Note: the PDK is modified. The flow below ran on ASAP7 with modified .lib files, in which the cells' delays, pin capacitances and power were randomly rescaled. The results are therefore not those of the original ASAP7. The other PDK files (.lef, .gds, wire RC) are unchanged.

--- src/rtl/idex_operand_stage.sv ---
// ID/EX operand stage: captures decoded fields, selects ALU operands, handles stall/flush and counts stalls.
// Optional writeback forwarding into the captured/held operands is enabled by defining IDEX_WB_FWD_EN.
module idex_operand_stage #(
  parameter int XLEN  = 64,
  parameter int CNT_W = 32
) (
  input  logic             clk,
  input  logic             rst,
  input  logic             in_valid,
  output logic             in_ready,
  input  logic [XLEN-1:0]  in_pc,
  input  logic [XLEN-1:0]  in_rs1_data,
  input  logic [XLEN-1:0]  in_rs2_data,
  input  logic [XLEN-1:0]  in_imm,
  input  logic [4:0]       in_rs1_addr,
  input  logic [4:0]       in_rs2_addr,
  input  logic [4:0]       in_rd_addr,
  input  logic             in_op1_sel,
  input  logic             in_op2_sel,
  input  logic [3:0]       in_alu_op,
  input  logic [2:0]       in_br_type,
  input  logic             in_rd_wen,
  input  logic             flush,
  input  logic             wb_wen,
  input  logic [4:0]       wb_rd,
  input  logic [XLEN-1:0]  wb_data,
  output logic             out_valid,
  input  logic             out_ready,
  output logic [XLEN-1:0]  op1,
  output logic [XLEN-1:0]  op2,
  output logic [3:0]       alu_op,
  output logic [XLEN-1:0]  out_pc,
  output logic [XLEN-1:0]  out_store_data,
  output logic [XLEN-1:0]  out_imm,
  output logic [4:0]       out_rd_addr,
  output logic             out_rd_wen,
  output logic [2:0]       out_br_type,
  output logic [CNT_W-1:0] stall_cnt
);

  logic            accept_s;
  logic            hold_s;
  logic [XLEN-1:0] rs1val_s;
  logic [XLEN-1:0] rs2val_s;
  logic [XLEN-1:0] op1_nxt_s;
  logic [XLEN-1:0] op2_nxt_s;
  logic [XLEN-1:0] sd_nxt_s;

  assign in_ready = !out_valid || out_ready;
  assign accept_s = in_valid && in_ready && !flush;
  assign hold_s   = out_valid && !out_ready && !flush;

`ifdef IDEX_WB_FWD_EN
  logic [4:0] rs1_addr_r;
  logic [4:0] rs2_addr_r;
  logic       op1_sel_r;
  logic       op2_sel_r;
  logic       fwd1_s;
  logic       fwd2_s;
  logic       hfwd1_s;
  logic       hfwd2_s;

  // Operand values with writeback forwarding at capture and onto the held payload
  always_comb begin
    fwd1_s   = wb_wen && (wb_rd == in_rs1_addr) && (in_rs1_addr != 5'd0);
    fwd2_s   = wb_wen && (wb_rd == in_rs2_addr) && (in_rs2_addr != 5'd0);
    hfwd1_s  = hold_s && wb_wen && (wb_rd == rs1_addr_r) && (rs1_addr_r != 5'd0);
    hfwd2_s  = hold_s && wb_wen && (wb_rd == rs2_addr_r) && (rs2_addr_r != 5'd0);
    rs1val_s = fwd1_s ? wb_data : in_rs1_data;
    rs2val_s = fwd2_s ? wb_data : in_rs2_data;
    if (accept_s) begin
      op1_nxt_s = in_op1_sel ? in_pc : rs1val_s;
      op2_nxt_s = in_op2_sel ? in_imm : rs2val_s;
      sd_nxt_s  = rs2val_s;
    end else begin
      op1_nxt_s = (hfwd1_s && !op1_sel_r) ? wb_data : op1;
      op2_nxt_s = (hfwd2_s && !op2_sel_r) ? wb_data : op2;
      sd_nxt_s  = hfwd2_s ? wb_data : out_store_data;
    end
  end

  // Source addresses and selects kept so a held instruction can still be forwarded into
  always_ff @(posedge clk or posedge rst) begin
    if (rst) begin
      rs1_addr_r <= 5'd0;
      rs2_addr_r <= 5'd0;
      op1_sel_r  <= 1'b0;
      op2_sel_r  <= 1'b0;
    end else if (accept_s) begin
      rs1_addr_r <= in_rs1_addr;
      rs2_addr_r <= in_rs2_addr;
      op1_sel_r  <= in_op1_sel;
      op2_sel_r  <= in_op2_sel;
    end
  end
`else
  logic unused_s;
  assign unused_s = ^{wb_wen, wb_rd, wb_data, in_rs1_addr, in_rs2_addr};

  // Operand values straight from the register file; decode interlocks on hazards
  always_comb begin
    rs1val_s = in_rs1_data;
    rs2val_s = in_rs2_data;
    if (accept_s) begin
      op1_nxt_s = in_op1_sel ? in_pc : rs1val_s;
      op2_nxt_s = in_op2_sel ? in_imm : rs2val_s;
      sd_nxt_s  = rs2val_s;
    end else begin
      op1_nxt_s = op1;
      op2_nxt_s = op2;
      sd_nxt_s  = out_store_data;
    end
  end
`endif

  // Handshake state and saturating stall counter
  always_ff @(posedge clk or posedge rst) begin
    if (rst) begin
      out_valid <= 1'b0;
      stall_cnt <= {CNT_W{1'b0}};
    end else begin
      if (flush) begin
        out_valid <= 1'b0;
      end else if (accept_s) begin
        out_valid <= 1'b1;
      end else if (out_ready) begin
        out_valid <= 1'b0;
      end
      if (hold_s && (stall_cnt != {CNT_W{1'b1}})) begin
        stall_cnt <= stall_cnt + {{(CNT_W-1){1'b0}}, 1'b1};
      end
    end
  end

  // Payload registers
  always_ff @(posedge clk or posedge rst) begin
    if (rst) begin
      op1            <= {XLEN{1'b0}};
      op2            <= {XLEN{1'b0}};
      out_store_data <= {XLEN{1'b0}};
      alu_op         <= 4'd0;
      out_pc         <= {XLEN{1'b0}};
      out_imm        <= {XLEN{1'b0}};
      out_rd_addr    <= 5'd0;
      out_rd_wen     <= 1'b0;
      out_br_type    <= 3'd0;
    end else begin
      op1            <= op1_nxt_s;
      op2            <= op2_nxt_s;
      out_store_data <= sd_nxt_s;
      if (accept_s) begin
        alu_op      <= in_alu_op;
        out_pc      <= in_pc;
        out_imm     <= in_imm;
        out_rd_addr <= in_rd_addr;
        out_rd_wen  <= in_rd_wen;
        out_br_type <= in_br_type;
      end
    end
  end

endmodule

--- config.mk ---
export PLATFORM = asap7
export DESIGN_NAME = idex_operand_stage
export DESIGN_NICKNAME = d
export VERILOG_FILES = /design/src/rtl/idex_operand_stage.sv
export SDC_FILE = /design/constraint.sdc
export NUM_CORES = 1
export LEC_CHECK = 0
export BC_NLDM_LIB_FILES = /design/modified/asap7sc7p5t_AO_RVT_FF_nldm_211120.lib /design/modified/asap7sc7p5t_INVBUF_RVT_FF_nldm_220122.lib /design/modified/asap7sc7p5t_OA_RVT_FF_nldm_211120.lib /design/modified/asap7sc7p5t_SIMPLE_RVT_FF_nldm_211120.lib /design/modified/asap7sc7p5t_SEQ_RVT_FF_nldm_220123.lib
export CORE_ASPECT_RATIO = 1.25
export CORE_UTILIZATION = 34
export CORNER = BC
export DETAILED_ROUTE_END_ITERATION = 10
export DONT_BUFFER_PORTS = 1
export GPL_TIMING_DRIVEN = 0
export REMOVE_ABC_BUFFERS = 1
export SYNTH_ARGS = -nofsm -noshare
export SYNTH_HDL_FRONTEND = slang
export SYNTH_SLANG_ARGS = --single-unit
--- constraint.sdc ---
# times in ps, capacitances in fF
create_clock -name clk -period 1481 [get_ports clk]
set_clock_uncertainty 15 [all_clocks]
set_input_delay 444.3 -clock clk [delete_from_list [all_inputs] [get_ports clk]]
set_output_delay 444.3 -clock clk [all_outputs]
set_load 1 [all_outputs]
--- asap7_excerpts/config.mk ---
# From asap7/config.mk (excerpt)
# A value set with ?= is a default, which the design's own settings replace.
export DONT_USE_CELLS          = *x1p*_ASAP7* *xp*_ASAP7*
export DONT_USE_CELLS          += SDF* ICG*
export PLACE_DENSITY ?= 0.60
export MIN_ROUTING_LAYER       ?= M2
export MIN_CLK_ROUTING_LAYER   ?= M4
export MAX_ROUTING_LAYER       ?= M7
--- asap7_excerpts/tech.lef ---
# From asap7/lef/asap7_tech_1x_201209.lef (excerpt)
LAYER M1
  TYPE ROUTING ;
  DIRECTION VERTICAL ;
  PITCH 0.036 ;
  WIDTH 0.018 ;
END M1
LAYER M2
  TYPE ROUTING ;
  DIRECTION HORIZONTAL ;
  WIDTH 0.018 ;
  PITCH 0.045 0.036 ;
END M2
LAYER M3
  TYPE ROUTING ;
  DIRECTION VERTICAL ;
  PITCH 0.036 ;
  WIDTH 0.018 ;
END M3
LAYER M4
  TYPE ROUTING ;
  DIRECTION HORIZONTAL ;
  PITCH 0.048 ;
  WIDTH 0.024 ;
END M4
LAYER M5
  TYPE ROUTING ;
  DIRECTION VERTICAL ;
  PITCH 0.048 ;
  WIDTH 0.024 ;
END M5
LAYER M6
  TYPE ROUTING ;
  DIRECTION HORIZONTAL ;
  PITCH 0.064 ;
  WIDTH 0.032 ;
END M6
LAYER M7
  TYPE ROUTING ;
  DIRECTION VERTICAL ;
  PITCH 0.064 ;
  WIDTH 0.032 ;
  TYPE ROUTING ;
  DIRECTION VERTICAL ;
END M7
# From asap7/lef/asap7sc7p5t_28_R_1x_220121a.lef (excerpt)
SITE asap7sc7p5t
  CLASS CORE ;
  SIZE 0.054 BY 0.270 ;
END asap7sc7p5t
--- asap7_excerpts/setRC.tcl ---
# From asap7/setRC.tcl (excerpt)
# kohm/um and fF/um, for estimates until the routed wires are extracted.
set_layer_rc -layer M2 -resistance 4.62311E-02 -capacitance 1.84542E-01
set_layer_rc -layer M3 -resistance 3.63251E-02 -capacitance 1.53955E-01
set_layer_rc -layer M4 -resistance 2.03083E-02 -capacitance 1.89434E-01
set_layer_rc -layer M5 -resistance 1.93005E-02 -capacitance 1.71593E-01
set_layer_rc -layer M6 -resistance 1.18619E-02 -capacitance 1.76146E-01
set_layer_rc -layer M7 -resistance 1.25311E-02 -capacitance 1.47030E-01
set_wire_rc -signal -resistance 3.23151E-02 -capacitance 1.73323E-01
set_wire_rc -clock -resistance 5.13971E-02 -capacitance 1.44549E-01
--- asap7_excerpts/modified/cells.lib ---
/* modified .lib: these are not the original PDK's values */
/* An excerpt, not the whole library; the values are the modified ones that the flow read. Cells:
   for some kinds of gate, the type with the most instances after synthesis. It also covers part of
   the worst setup path after synthesis. Some of that path's arcs have their delay table, with only
   the index points near the path's slews and loads. Further tables are examples, with their first
   few index points only. All files have the units and conditions of the first. Everything else is
   left out. */
/* /design/modified/asap7sc7p5t_AO_RVT_FF_nldm_211120.lib (modified) */
library (asap7sc7p5t_AO_RVT_FF_nldm_211120) {
  delay_model : table_lookup;
  capacitive_load_unit (1,ff);
  leakage_power_unit : "1pW";
  time_unit : "1ps";
  voltage_unit : "1V";
  nom_voltage : 0.77;
  lu_table_template (delay_template_7x7_x1) {
    variable_1 : input_net_transition;
    variable_2 : total_output_net_capacitance;
  }
  cell (AOI21x1_ASAP7_75t_R) {
    area : 0.11664;
    leakage_power () {
      value : 41.2042;
    }
    pin (Y) {
      direction : output;
      function : "(!A1 * !B) + (!A2 * !B)";
      timing () {
        related_pin : "A1";
        timing_sense : negative_unate;
        timing_type : combinational;
        cell_rise (delay_template_7x7_x1) {
          index_1 ("5, 10, 20");
          index_2 ("0.36, 0.72");
          values ( \
            "8.53444, 10.0162", \
            "9.87894, 11.5263", \
            "11.7184, 13.6152" \
          );
        }
      }
    }
    pin (A1) {
      direction : input;
      capacitance : 1.30178;
    }
    pin (A2) {
      direction : input;
      capacitance : 1.14426;
    }
    pin (B) {
      direction : input;
      capacitance : 1.3037;
    }
  }
}
/* /design/modified/asap7sc7p5t_INVBUF_RVT_FF_nldm_220122.lib (modified) */
library (asap7sc7p5t_INVBUF_RVT_FF_nldm_211120) {
  lu_table_template (delay_template_7x7_x1) {
    variable_1 : input_net_transition;
    variable_2 : total_output_net_capacitance;
  }
  power_lut_template (power_template_7x7_x1) {
    variable_1 : input_transition_time;
    variable_2 : total_output_net_capacitance;
  }
  cell (BUFx2_ASAP7_75t_R) {
    area : 0.0729;
    leakage_power () {
      value : 59.1454;
    }
    pin (Y) {
      direction : output;
      function : "A";
      timing () {
        related_pin : "A";
        timing_sense : positive_unate;
        timing_type : combinational;
        cell_rise (delay_template_7x7_x1) {
          index_1 ("5, 10");
          index_2 ("1.44, 2.88, 5.76");
          values ( \
            "12.1913, 14.3885, 18.2846", \
            "13.6562, 15.8478, 19.7462" \
          );
        }
      }
    }
    pin (A) {
      direction : input;
      capacitance : 0.519338;
    }
  }
  cell (INVx1_ASAP7_75t_R) {
    area : 0.04374;
    leakage_power () {
      value : 22.5052;
    }
    pin (Y) {
      direction : output;
      function : "!A";
      timing () {
        related_pin : "A";
        timing_sense : negative_unate;
        timing_type : combinational;
        cell_rise (delay_template_7x7_x1) {
          index_1 ("20, 40, 80");
          index_2 ("1.44, 2.88");
          values ( \
            "18.2563, 25.3974", \
            "24.3102, 33.8763", \
            "32.8485, 45.6004" \
          );
        }
      }
      internal_power () {
        related_pin : "A";
        rise_power (power_template_7x7_x1) {
          index_1 ("5, 10, 20");
          index_2 ("0.72, 1.44, 2.88");
          values ( \
            "0.17797, 0.183293, 0.18766", \
            "0.171355, 0.174558, 0.1778", \
            "0.173665, 0.174917, 0.175961" \
          );
        }
      }
    }
    pin (A) {
      direction : input;
      capacitance : 0.758925;
    }
  }
}
/* /design/modified/asap7sc7p5t_OA_RVT_FF_nldm_211120.lib (modified) */
library (asap7sc7p5t_OA_RVT_FF_nldm_211120) {
  lu_table_template (delay_template_7x7_x1) {
    variable_1 : input_net_transition;
    variable_2 : total_output_net_capacitance;
  }
  power_lut_template (power_template_7x7_x1) {
    variable_1 : input_transition_time;
    variable_2 : total_output_net_capacitance;
  }
  cell (OA21x2_ASAP7_75t_R) {
    area : 0.10206;
    leakage_power () {
      value : 74.5876;
    }
    pin (Y) {
      direction : output;
      function : "(A1 * B) + (A2 * B)";
      timing () {
        related_pin : "A1";
        timing_sense : positive_unate;
        timing_type : combinational;
        cell_rise (delay_template_7x7_x1) {
          index_1 ("5, 10, 20");
          index_2 ("1.44, 2.88");
          values ( \
            "19.8829, 23.1", \
            "21.7408, 24.9586", \
            "25.3028, 28.4875" \
          );
        }
      }
      internal_power () {
        related_pin : "B";
        when : "(!A1 * A2)";
        rise_power (power_template_7x7_x1) {
          index_1 ("5, 10");
          index_2 ("1.44, 2.88, 5.76");
          values ( \
            "0.190146, 0.198946, 0.208751", \
            "0.184979, 0.193195, 0.203522" \
          );
        }
      }
    }
    pin (A1) {
      direction : input;
      capacitance : 0.476135;
    }
    pin (A2) {
      direction : input;
      capacitance : 0.499337;
    }
    pin (B) {
      direction : input;
      capacitance : 0.489967;
    }
  }
}
/* /design/modified/asap7sc7p5t_SIMPLE_RVT_FF_nldm_211120.lib (modified) */
library (asap7sc7p5t_SIMPLE_RVT_FF_nldm_250407) {
  lu_table_template (delay_template_7x7) {
    variable_1 : input_net_transition;
    variable_2 : total_output_net_capacitance;
  }
  cell (AND2x2_ASAP7_75t_R) {
    area : 0.08748;
    cell_leakage_power : 61.231;
    leakage_power () {
      value : 61.231;
    }
    pin (Y) {
      direction : output;
      function : "(A * B)";
      timing () {
        related_pin : "A";
        timing_sense : positive_unate;
        timing_type : combinational;
        cell_rise (delay_template_7x7) {
          index_1 ("5, 10");
          index_2 ("1.44, 2.88, 5.76");
          values ( \
            "23.3091, 27.3003, 34.1852", \
            "24.8649, 28.8523, 35.7281" \
          );
        }
      }
    }
    pin (A) {
      direction : input;
      capacitance : 0.441111;
    }
    pin (B) {
      direction : input;
      capacitance : 0.450069;
    }
  }
  cell (NAND2x1_ASAP7_75t_R) {
    area : 0.08748;
    cell_leakage_power : 35.7812;
    leakage_power () {
      value : 35.7812;
    }
    pin (Y) {
      direction : output;
      function : "(!A) + (!B)";
      timing () {
        related_pin : "A";
        timing_sense : negative_unate;
        timing_type : combinational;
        cell_rise (delay_template_7x7) {
          index_1 ("5, 10");
          index_2 ("0.72, 1.44");
          values ( \
            "10.6243, 13.3674", \
            "12.8698, 15.6292" \
          );
        }
      }
    }
    pin (A) {
      direction : input;
      capacitance : 1.17609;
    }
    pin (B) {
      direction : input;
      capacitance : 1.1778;
    }
  }
  cell (NOR2x1_ASAP7_75t_R) {
    area : 0.08748;
    cell_leakage_power : 21.5603;
    leakage_power () {
      value : 21.5603;
    }
    pin (Y) {
      direction : output;
      function : "(!A * !B)";
      timing () {
        related_pin : "B";
        timing_sense : negative_unate;
        timing_type : combinational;
        cell_fall (delay_template_7x7) {
          index_1 ("5, 10");
          index_2 ("1.44, 2.88, 5.76");
          values ( \
            "9.33322, 13.605, 21.9171", \
            "11.159, 15.4724, 23.8373" \
          );
        }
      }
    }
    pin (A) {
      direction : input;
      capacitance : 0.936918;
    }
    pin (B) {
      direction : input;
      capacitance : 0.949603;
    }
  }
  cell (OR2x2_ASAP7_75t_R) {
    area : 0.08748;
    cell_leakage_power : 75.8273;
    leakage_power () {
      value : 75.8273;
    }
    pin (Y) {
      direction : output;
      function : "(A) + (B)";
      timing () {
        related_pin : "A";
        timing_sense : positive_unate;
        timing_type : combinational;
        cell_rise (delay_template_7x7) {
          index_1 ("5, 10");
          index_2 ("1.44, 2.88");
          values ( \
            "18.426, 21.4643", \
            "20.4393, 23.4697" \
          );
        }
      }
    }
    pin (A) {
      direction : input;
      capacitance : 0.585601;
    }
    pin (B) {
      direction : input;
      capacitance : 0.583483;
    }
  }
  cell (TIEHIx1_ASAP7_75t_R) {
    area : 0.04374;
    cell_leakage_power : 0.501611;
    leakage_power () {
      value : 0.501611;
    }
    pin (H) {
      direction : output;
      function : "1";
    }
  }
  cell (XNOR2x2_ASAP7_75t_R) {
    area : 0.16038;
    cell_leakage_power : 87.9881;
    leakage_power () {
      value : 87.9881;
    }
    pin (Y) {
      direction : output;
      function : "(A * B) + (!A * !B)";
      timing () {
        related_pin : "A";
        timing_sense : non_unate;
        timing_type : combinational;
        cell_rise (delay_template_7x7) {
          index_1 ("5, 10, 20");
          index_2 ("1.44, 2.88");
          values ( \
            "19.6985, 21.8526", \
            "20.7962, 22.9553", \
            "22.7173, 24.8737" \
          );
        }
      }
    }
    pin (A) {
      direction : input;
      capacitance : 0.963194;
    }
    pin (B) {
      direction : input;
      capacitance : 0.902763;
    }
  }
}
/* /design/modified/asap7sc7p5t_SEQ_RVT_FF_nldm_220123.lib (modified) */
library (asap7sc7p5t_SEQ_RVT_FF_nldm_220123) {
  lu_table_template (delay_template_7x7) {
    variable_1 : input_net_transition;
    variable_2 : total_output_net_capacitance;
  }
  power_lut_template (passive_power_template_7x1) {
    variable_1 : input_transition_time;
  }
  cell (DFFASRHQNx1_ASAP7_75t_R) {
    area : 0.37908;
    leakage_power () {
      value : 127.75;
    }
    pin (QN) {
      direction : output;
      function : "IQN";
      timing () {
        related_pin : "CLK";
        timing_sense : non_unate;
        timing_type : rising_edge;
        cell_rise (delay_template_7x7) {
          index_1 ("5, 10, 20");
          index_2 ("0.72, 1.44, 2.88");
          values ( \
            "52.4603, 57.4756, 65.7537", \
            "54.6118, 59.6414, 67.9234", \
            "58.4569, 63.4871, 71.7684" \
          );
        }
      }
    }
    pin (CLK) {
      direction : input;
      capacitance : 0.477994;
      internal_power () {
        when : "(!D * !RESETN * !SETN * !QN)";
        rise_power (passive_power_template_7x1) {
          index_1 ("5, 10, 20");
          values ( \
            "0.36126, 0.356033, 0.35097" \
          );
        }
      }
    }
    pin (D) {
      direction : input;
      capacitance : 0.592258;
    }
    pin (RESETN) {
      direction : input;
      capacitance : 0.762764;
    }
    pin (SETN) {
      direction : input;
      capacitance : 1.10624;
    }
    ff (IQN,IQNN) {
      clear : "!SETN";
      clocked_on : "CLK";
      next_state : "!D";
      preset : "!RESETN";
    }
  }
}
(results with the modified .lib)
# The excerpt's cells in the synthesized netlist
# synth_cells_by_type
lib_cell	count	total_area_um2
INVx1	498	21.783
DFFASRHQNx1	366	138.743
OA21x2	206	21.024
NAND2x1	192	16.796
OR2x2	143	12.510
AOI21x1	128	14.930
BUFx2	108	7.873
XNOR2x2	26	4.170
NOR2x1	4	0.350
AND2x2	2	0.175
TIEHIx1	1	0.044
other types (10)	189	21.476
total	1863	259.874

# Slew, load and delay along the worst setup path after synthesis
# No wires, ideal clock.
# synth_launch
path_type	in2out
input_arrival_ps	444.3
# synth_arcs
lib_cell	pins	edge_in_out	in_slew_ps	output_load_fF	arc_delay_ps
NOR2x1	B to Y	rise to fall	0.0	1.92	8.9
INVx1	A to Y	fall to rise	24.1	2.15	23.3
# synth_path_end
arrival_ps	476.5
required_ps	1021.7
setup_slack_ps	545.2

(results with the modified .lib)
==> impl_metrics.tcl <==
set metrics [dict create \
    status "finished clean" \
    relSlewSlack_pct 6.255 \
    seqPwrFrac_pct 52.5 \
    worst_pin_slew_ps 300.0 \
    wl_per_cell_um 2.708 \
    p_sw_share_pct 29.57 \
    grt_max_degree 129 \
    vdd_drop_max_mv 0.8364 \
    cts_tree "done" \
    grt_pass1_wl_um 9460 \
    port_buffers 0 \
    overflow 0 \
    fin_tns_setup_ps 0 \
    ys_seq_elements 366 \
    htree_levels 1 \
    synth_area_leader_cell "DFFASRHQNx1" \
    hold_start "op1[10]" \
    p_per_area_nw_per_um2 3085 \
    yosys_warnings 1 \
    syn_inst 1863 \
    hold_viol 0 \
    coreArea_um2 759.6 \
    numCtsBuffers 22 \
    diodes 0 \
    crit_required_ps 1022 \
    reg2reg_to "op1[2]" \
    clk_path_buf_depth 3 \
    ant_nets 0 \
    max_cap_violations 0 \
    yosys-top-cells-area "DFFASRHQNx1 53%, INVx1 8.4%, OA21x2 8.1%, NAND2x1 6.5%, AOI21x1 5.7%" \
    cts_resized 0 \
    yosysSeqAreaShare_pct 53.39 \
    drv_slew 0 \
    crit_buf_inv 1 \
    die_area_um2 879.6 \
    yosysTopAreaCellShare_pct 53.39 \
    post-route-drc-count 0 \
    drive_gt1_share_pct 26.31 \
    synth_cell_types 21 \
    seq_area_um2 138.7 \
    cts.hold.buffers_added 0 \
    cts_setup_buffers 0 \
    power_leakage_nw 91.12 \
    crit_slowest_cell "INVx1" \
    period_minus_slack_ps 944.6 \
    layout_common_cells "497 x INVx1, 366 x DFFASRHQNx1, 366 x TIEHIx1" \
    hold_class "reg -> reg" \
    dp_hpwl_um 4935 \
    clk_pin_slew_worst_paths_ps 12 \
    p_comb_share_pct 18.8 \
    grt_pass1_vias 15670 \
    multi_input_area_um2 91.59 \
    end_kind "output port" \
    reg2reg_depth 8 \
    firstDrtPassIters 4 \
    die_h_um 32.91 \
    syn_avg_cell_area_um2 0.1395 \
    track_usage_pct 8.482 \
    die_width_um 26.73 \
    wirelength_um 6515 \
    nNetsFinal 2521 \
    io_pins 723 \
    root_buffer "BUFx8" \
    crit_family "buffers and inverters" \
    holdPathStages 1 \
    syn-cell-area_um2 259.9 \
    via_count 17110 \
    drt_iter0_drc 338 \
    syn2layout_area_growth_pct 11.70 \
    p_int_mw 0.6306 \
    cpPeakStageDelay_ps 31 \
    fin_crit_sh_pct 63.78 \
    final-setup-viol-count 0 \
    critical_path_arrival_ps 485 \
    nFillCells 3617 \
    final_common_cell "INVx1" \
    clockPowerShare_pct 28.7 \
    whs_endpoint "op1[10]" \
    crit_path_cell_trace "NOR2x1 > INVx1" \
    start_util_pct 34.21 \
    reg2reg_slack_ps 1033 \
    power_switching_mw 0.2648 \
    routabilityCongestion 0.5847 \
    critPathLaunchType "input port" \
    grt_setup_unrepaired "no" \
    cp_max_fo 3 \
    critical_path_class "in -> out" \
    hold_ws_ps 43.26 \
    timing.rr.start "out_valid" \
    clock_sinks 366 \
    viasPerCell 7.109 \
    clk_latency_ps 68 \
    utilization_pct 38.21 \
    fp-row-count 114 \
    fmax_mhz 1059 \
]
==> layer usage <==
metal  global-route usage, %  vias to the layer above  wire length (µm)
M1                         -                     5917                 -
M4                     6.418                      345              1260
M2                     17.58                     9452              2086
M3                     15.32                     1389              2739
M7                         0                        -                 0
M5                     3.043                        2               428
M6                         0                        0                 0
==> power by group through the flow <==
stage / combinational, mW / clock [mW] / sequential (mW)
3_5_place_dp: 0.168 / 0 / 0.478
2_1_floorplan: 0.180 / 0 / 0.497
4_1_cts: 0.169 / 0.263 / 0.471
6_report: 0.168 / 0.257 / 0.470
3_3_place_gp: 0.223 / 0 / 0.510
5_1_grt: 0.179 / 0.273 / 0.473
==> through the flow <==
stage	setup WS, ps	cells	power, mW	cell area, µm²
floorplan	-286.1	2120	0.6771	268.0
global placement	-706.0	2348	0.7321	274.6
detailed placement	536.5	2369	0.6464	281.5
CTS	536.6	2406	0.9030	290.3
global route	533.6	2406	0.9253	290.3
finish	536.4	2406	0.8955	290.3
==> kinds of logic (layout without fill, tap and decap cells) <==
group | count (synthesis) | count (layout) | share of synthesized area, %
buf+inv | 606 | 556 | 11.41
compound gates | 465 | 465 | 19.71
simple gates | 396 | 396 | 13.66
flops | 366 | 366 | 53.39
xor+xnor | 29 | 29 | 1.807
other cells | 1 | 366 | 0.01683
==> flip-flops by register name, indices dropped and copies added, names as in the netlist <==
signal / cells
out_br_type: 3
out_imm: 64
out_rd_wen: 1
alu_op: 4
stall_cnt: 32
out_valid: 1
op2: 64
out_store_data: 64
op1: 64
out_pc: 64
out_rd_addr: 5
==> worst max-delay path by stage <==
stage | cells past startpoint | to | startpoint | slack (ps)
2_1_floorplan | 5 | op1[0] | out_ready | -286
3_3_place_gp | 5 | op2[59] | out_ready | -706
3_5_place_dp | 2 | in_ready | out_ready | 537
4_1_cts | 2 | in_ready | out_ready | 537
5_1_grt | 2 | in_ready | out_ready | 534
6_report | 2 | in_ready | out_ready | 536
==> synthesized netlist by cell type, drive strengths merged <==
library cell,count
INV,498
DFFASRHQN,366
OA21,206
NAND2,192
OR2,143
AOI21,128
OA211,128
BUF,108
XNOR2,29
OR4,27
OR3,18
OR5,8
NOR2,4
OAI21,3
AND2,2
AND3,1
NOR3,1
TIEHI,1
==> cell type report <==
| class | instances | area share, % |
|---|---|---|
| tie | 366 | 5.515 |
| inverter | 498 | 7.514 |
| multi-input combinational | 890 | 31.55 |
| tap | 228 | 2.290 |
| clock inverter | 6 | 0.2461 |
| sequential | 366 | 47.80 |
| timing repair buffer | 21 | 2.321 |
| clock buffer | 31 | 2.763 |
No activity file was read; power rests on OpenSTA's default activity.
